File: config.mk
export PLATFORM = ihp-sg13g2
export DESIGN_NAME = serial_cmp_ctrl
export DESIGN_NICKNAME = d
export VERILOG_FILES = /design/src/rtl/cmp_pkg.sv /design/src/rtl/bit_cmp_cell.sv /design/src/rtl/serial_cmp_ctrl.sv
export SDC_FILE = /design/constraint.sdc
export NUM_CORES = 1
export LEC_CHECK = 0
export ABC_AREA = 0
export BUFFER_PORTS_ARGS = -buffer_cell sg13g2_buf_2
export CORE_MARGIN = 20
export CORE_UTILIZATION = 30
export DETAILED_ROUTE_END_ITERATION = 10
export PLACE_DENSITY_LB_ADDON = 0.3
export SYNTH_ARGS = -nofsm -noshare
export SYNTH_HDL_FRONTEND = slang
export SYNTH_SLANG_ARGS = --single-unit
File: constraint.sdc
create_clock -name clk -period 1.5 [get_ports clk]
set_input_delay 0.3 -clock clk [delete_from_list [all_inputs] [get_ports clk]]
set_output_delay 0.3 -clock clk [all_outputs]
set_load 0.02 [all_outputs]
File: src/rtl/cmp_pkg.sv
// Shared definitions for the serial compare controller: state encoding and
// the default operand width.
package cmp_pkg;

    localparam logic [1:0] ST_IDLE = 2'b00;
    localparam logic [1:0] ST_RUN  = 2'b01;
    localparam logic [1:0] ST_DONE = 2'b10;

    localparam int CMP_WIDTH_DEF = 8;

    typedef enum logic [1:0] {
        IDLE = ST_IDLE,
        RUN  = ST_RUN,
        DONE = ST_DONE
    } cmp_state_e;

endpackage

File: src/rtl/bit_cmp_cell.sv
// Single-bit equality/greater cell; purely combinational.
module bit_cmp_cell (
    input  logic i0,
    input  logic i1,
    output logic eq,
    output logic gr
);

    assign eq = ~(i0 ^ i1);
    assign gr = i0 & ~i1;

endmodule

File: src/rtl/serial_cmp_ctrl.sv
// Walks two captured operands MSB-first through one bit_cmp_cell, stopping
// at the first differing bit, with a start/busy/done handshake.
module serial_cmp_ctrl
    import cmp_pkg::*;
#(
    parameter int WIDTH = CMP_WIDTH_DEF,
    parameter int CNT_W = (WIDTH > 1) ? $clog2(WIDTH) : 1
) (
    input  logic             clk,
    input  logic             reset,
    input  logic             start,
    input  logic [WIDTH-1:0] a,
    input  logic [WIDTH-1:0] b,
    output logic             busy,
    output logic             done,
    output logic             eq,
    output logic             gr
);

    cmp_state_e state_q, state_d;
    logic [WIDTH-1:0] sa_q, sa_d;
    logic [WIDTH-1:0] sb_q, sb_d;
    logic [CNT_W-1:0] idx_q, idx_d;
    logic             eq_q, eq_d;
    logic             gr_q, gr_d;
    logic             cell_eq;
    logic             cell_gr;

    bit_cmp_cell u_cell (
        .i0 (sa_q[WIDTH-1]),
        .i1 (sb_q[WIDTH-1]),
        .eq (cell_eq),
        .gr (cell_gr)
    );

    always_comb begin
        state_d = state_q;
        sa_d    = sa_q;
        sb_d    = sb_q;
        idx_d   = idx_q;
        eq_d    = eq_q;
        gr_d    = gr_q;
        unique case (state_q)
            IDLE: begin
                if (start) begin
                    sa_d    = a;
                    sb_d    = b;
                    idx_d   = CNT_W'(WIDTH - 1);
                    state_d = RUN;
                end
            end
            RUN: begin
                if (!cell_eq) begin
                    eq_d    = 1'b0;
                    gr_d    = cell_gr;
                    state_d = DONE;
                end else if (idx_q == '0) begin
                    // last bit matched too: operands are equal
                    eq_d    = 1'b1;
                    gr_d    = 1'b0;
                    state_d = DONE;
                end else begin
                    sa_d  = sa_q << 1;
                    sb_d  = sb_q << 1;
                    idx_d = idx_q - 1'b1;
                end
            end
            DONE: begin
                state_d = IDLE;
            end
            default: begin
                state_d = IDLE;
            end
        endcase
    end

    always_ff @(posedge clk or posedge reset) begin
        if (reset) begin
            state_q <= IDLE;
            sa_q    <= '0;
            sb_q    <= '0;
            idx_q   <= '0;
            eq_q    <= 1'b0;
            gr_q    <= 1'b0;
        end else begin
            state_q <= state_d;
            sa_q    <= sa_d;
            sb_q    <= sb_d;
            idx_q   <= idx_d;
            eq_q    <= eq_d;
            gr_q    <= gr_d;
        end
    end

    assign busy = (state_q != IDLE);
    assign done = (state_q == DONE);
    assign eq   = eq_q;
    assign gr   = gr_q;

endmodule

==> run summary <==
====================================================================================================
Status                                                                                  finished, final reports clean
Min-Delay Path Class                                                                    primary input to flop
Fraction of the cycle the final worst path needs                                              80.71%
Static power due to leakage                                                                 273.8 nW
Setup crit start                                                                        idx_q[0]$_DFFE_PP0P_
Number of well taps                                                                                0
Routed length on Metal4                                                                         0 µm
F_max                                                                                      826.0 MHz
Post-route clock skew                                                                    0.003048 ns
Critical Path, Cell by Cell                                                             or3_1 -> nand3_1 -> nand2_2 -> buf_8 -> mux2_1
Worst setup timing slack at the placement stage                                            0.3077 ns
Average footprint of a synthesized cell                                                    21.00 µm²
Non-filler instance count after layout                                                           135
Antenna violations before repair                                                                   0
Seq/Total Area, Yosys                                                                         53.13%
Port buffer count                                                                                 22
Number of design-rule violations left by the first detailed-router iteration                      23
Metal3 Routed Length                                                                         1842 µm
Via count of the first global-routing pass                                                       914
Maximum fanout along the worst path                                                                8
Setup WS post-layout                                                                       0.2893 ns
Pin count of the biggest net entering global routing                                               9
CTS root buf                                                                            sg13g2_buf_4
Max-slew violations                                                                                0
Clock-pin slew reported for the worst setup and hold paths after clock tree synthesis        0.04 ns
Final hold vios                                                                                    0
Maximum capacitance violations                                                                     0
Area enclosed by the die boundary                                                          15400 µm²
HPWL after detailed placement                                                                2847 µm
TritonCTS buffer count                                                                             5
Routed Antenna Nets                                                                                0
Worst IR drop on VDD                                                                        6.680 mV
Count of boundary I/O pins                                                                        23
Ratio of total power to cell area                                                        1045 nW/µm²
Wire length of the first global-routing pass                                                 5565 µm
# clock sinks                                                                                     23
Slew HR                                                                                       87.42%
Main area contributors after synthesis                                                  sg13g2_dfrbpq_1 (53%), sg13g2_mux2_1 (24%), sg13g2_nand3_1 (2.6%), sg13g2_a21oi_1 (2.1%), sg13g2_o21ai_1 (2.1%)
Worst-Skew Late Latency                                                                      0.19 ns
Floorplan Core Area                                                                         6630 µm²
Initial cell density of the core                                                              31.99%
Crit path required time                                                                      1.57 ns
Actual transition at the worst max-transition pin                                          0.3155 ns
Placer congestion estimate                                                                    0.5071
Dominant cell by count in the synthesized netlist                                       sg13g2_mux2_1
YS warnings                                                                                        1
Post-route DRC                                                                                     0
Flip-flop and latch count after synthesis                                                         23
Via count of the routed design                                                                   821
Worst Path Class, Setup                                                                 flop to flop
Antenna cells                                                                                      0
H-tree level count                                                                                 2
RSZ-0062 raised after global routing                                                              no
CP arrival                                                                                   1.29 ns
Clock Tree Buf Depth                                                                               2
TritonCTS clock tree                                                                           built
Library cell occupying the most area in the post-synthesis netlist                      sg13g2_dfrbpq_1
Chip height                                                                                 124.1 µm
Count of distinct cell types in the synthesized netlist                                           22
Mean routed wirelength per cell                                                             26.28 µm
Post-synthesis cell count                                                                        101
Detailed-router iteration count before antenna repair                                              4
Setup violations, final                                                                            0
Net count, final                                                                                 155
Setup Total Neg Slack                                                                           0 ns
Metal2 routed wirelength after detailed routing                                              1705 µm
Origin of the critical flop-to-flop path                                                idx_q[0]$_DFFE_PP0P_
Post-CTS Hold Buffers                                                                              0
Signed area change from the synthesized netlist to the final layout                           14.97%
Commonest register cell after synthesis                                                 sg13g2_dfrbpq_1
Critical-path cell with the highest stage delay                                         sg13g2_dfrbpq_1
Die Width                                                                                   124.1 µm
Layout cell share with drive strength beyond 1                                                22.96%
Mapped Nets                                                                                      120
Critical Path End Type                                                                          flop
Source of the worst hold timing path                                                            a[0]
Number of gates given a new drive strength after cts                                               0
Total track usage                                                                             3.273%
Remaining global-route overflow                                                                    0
Yosys top cell area share                                                                     53.13%
Number of placement rows                                                                          21
Worst Setup Start Kind                                                                          flop
Slowest stage delay, CP                                                                      0.25 ns
Area of the mapped netlist                                                                  2121 µm²
Via count normalized by instance count                                                         6.081
Setup Buffers After CTS                                                                            0
WL final                                                                                     3548 µm
Final critical path time including I/O delays and setup                                     1.211 ns
Number of cells in the design after placement                                                    129
Synth cell count leaders                                                                sg13g2_mux2_1 (28), sg13g2_dfrbpq_1 (23), sg13g2_nand3_1 (6)
Number of max-fanout violations in the final report                                                0
====================================================================================================
## per-stage QoR
| stage | hold WS, ns | power, mW | instance area (µm²) | util (%) |
|---|---|---|---|---|
| after floorplan | 0.2699 | 2.102 | 2121 | - |
| after global placement | 0.2719 | 2.303 | 2361 | 35.60 |
| after detailed placement | 0.2932 | 2.318 | 2361 | 35.60 |
| after CTS | 0.2667 | 2.570 | 2439 | 36.78 |
| after global routing | 0.2650 | 2.693 | 2439 | 36.78 |
| final | 0.2718 | 2.549 | 2439 | 36.78 |
## where the power goes
group          switching [mW]  internal, mW  total, mW
registers               0.138          1.23       1.37
logic                   0.380         0.551      0.931
clock network           0.122         0.125      0.246
## worst max-delay path, delay by kind of cell (launching register included)
family / cells / cell delay, ns
buffers and inverters: 1 / 0.13
DFF: 1 / 0.25
and+or+nand+nor: 3 / 0.57
muxes: 1 / 0.16
## layout by cell type, fill, tap and decap left out
master,synthesis,final
sg13g2_nor3_1,1,1
sg13g2_nor4_1,1,1
sg13g2_nor2_1,4,4
sg13g2_nand3b_1,2,2
sg13g2_o21ai_1,5,5
sg13g2_mux2_1,28,28
sg13g2_nor2b_1,3,3
sg13g2_nor2b_2,1,1
sg13g2_buf_4,0,5
sg13g2_nand3_1,6,6
sg13g2_a22oi_1,4,4
sg13g2_or2_1,1,1
sg13g2_inv_1,1,2
sg13g2_nand2_2,1,1
sg13g2_or3_1,1,1
sg13g2_buf_2,3,23
sg13g2_nand2_1,4,4
sg13g2_dfrbpq_1,23,23
sg13g2_buf_8,1,1
sg13g2_nand2b_1,4,4
sg13g2_xnor2_1,1,1
sg13g2_buf_1,0,8
sg13g2_a21oi_1,5,5
sg13g2_xor2_1,1,1
## cell families after synthesis
| kind of cell | share of synthesized area, % |
|---|---|
| xor+xnor | 1.369 |
| buf+inv | 2.652 |
| flops | 53.13 |
| simple gates | 12.58 |
| mux | 23.95 |
| compound gates | 6.324 |
## state kept, by name, indices dropped and copies added (netlist names)
signal	count
sa_q	8
sb_q	8
idx_q	3
state_q	2
eq	1
gr	1
## routing by layer
| layer | global-route usage, % | part of all wire, % | up-vias |
|---|---|---|---|
| Metal5 | 0 | 0 | - |
| Metal4 | 0 | 0 | 0 |
| Metal2 | 6.745 | 48 | 369 |
| Metal3 | 6.351 | 52 | 0 |
| Metal1 | - | - | 452 |
## final timing paths
| kind | slack [ns] | cells after the start | end |
|---|---|---|---|
| max in group asynchronous | 0.87 | 3 | sa_q[7]$_DFFE_PP0P_ |
| max reg2reg | 0.29 | 5 | sb_q[5]$_DFFE_PP0P_ |
| max | 0.29 | 5 | sb_q[5]$_DFFE_PP0P_ |
| min | 0.27 | 3 | sa_q[0]$_DFFE_PP0P_ |
| min reg2reg | 0.30 | 2 | eq$_DFFE_PP0P_ |
| min in group asynchronous | 0.34 | 2 | sa_q[4]$_DFFE_PP0P_ |
## area by class of cell
class / count / area (µm²)
Fill cell: 423 / 4191
Sequential cell: 23 / 1127
Multi-Input combinational cell: 73 / 938.0
Timing Repair Buffer: 32 / 290.3
Clock buffer: 5 / 72.58
Clock inverter: 1 / 5.443
Inverter: 1 / 5.443
(Power assumes the default switching activity.)
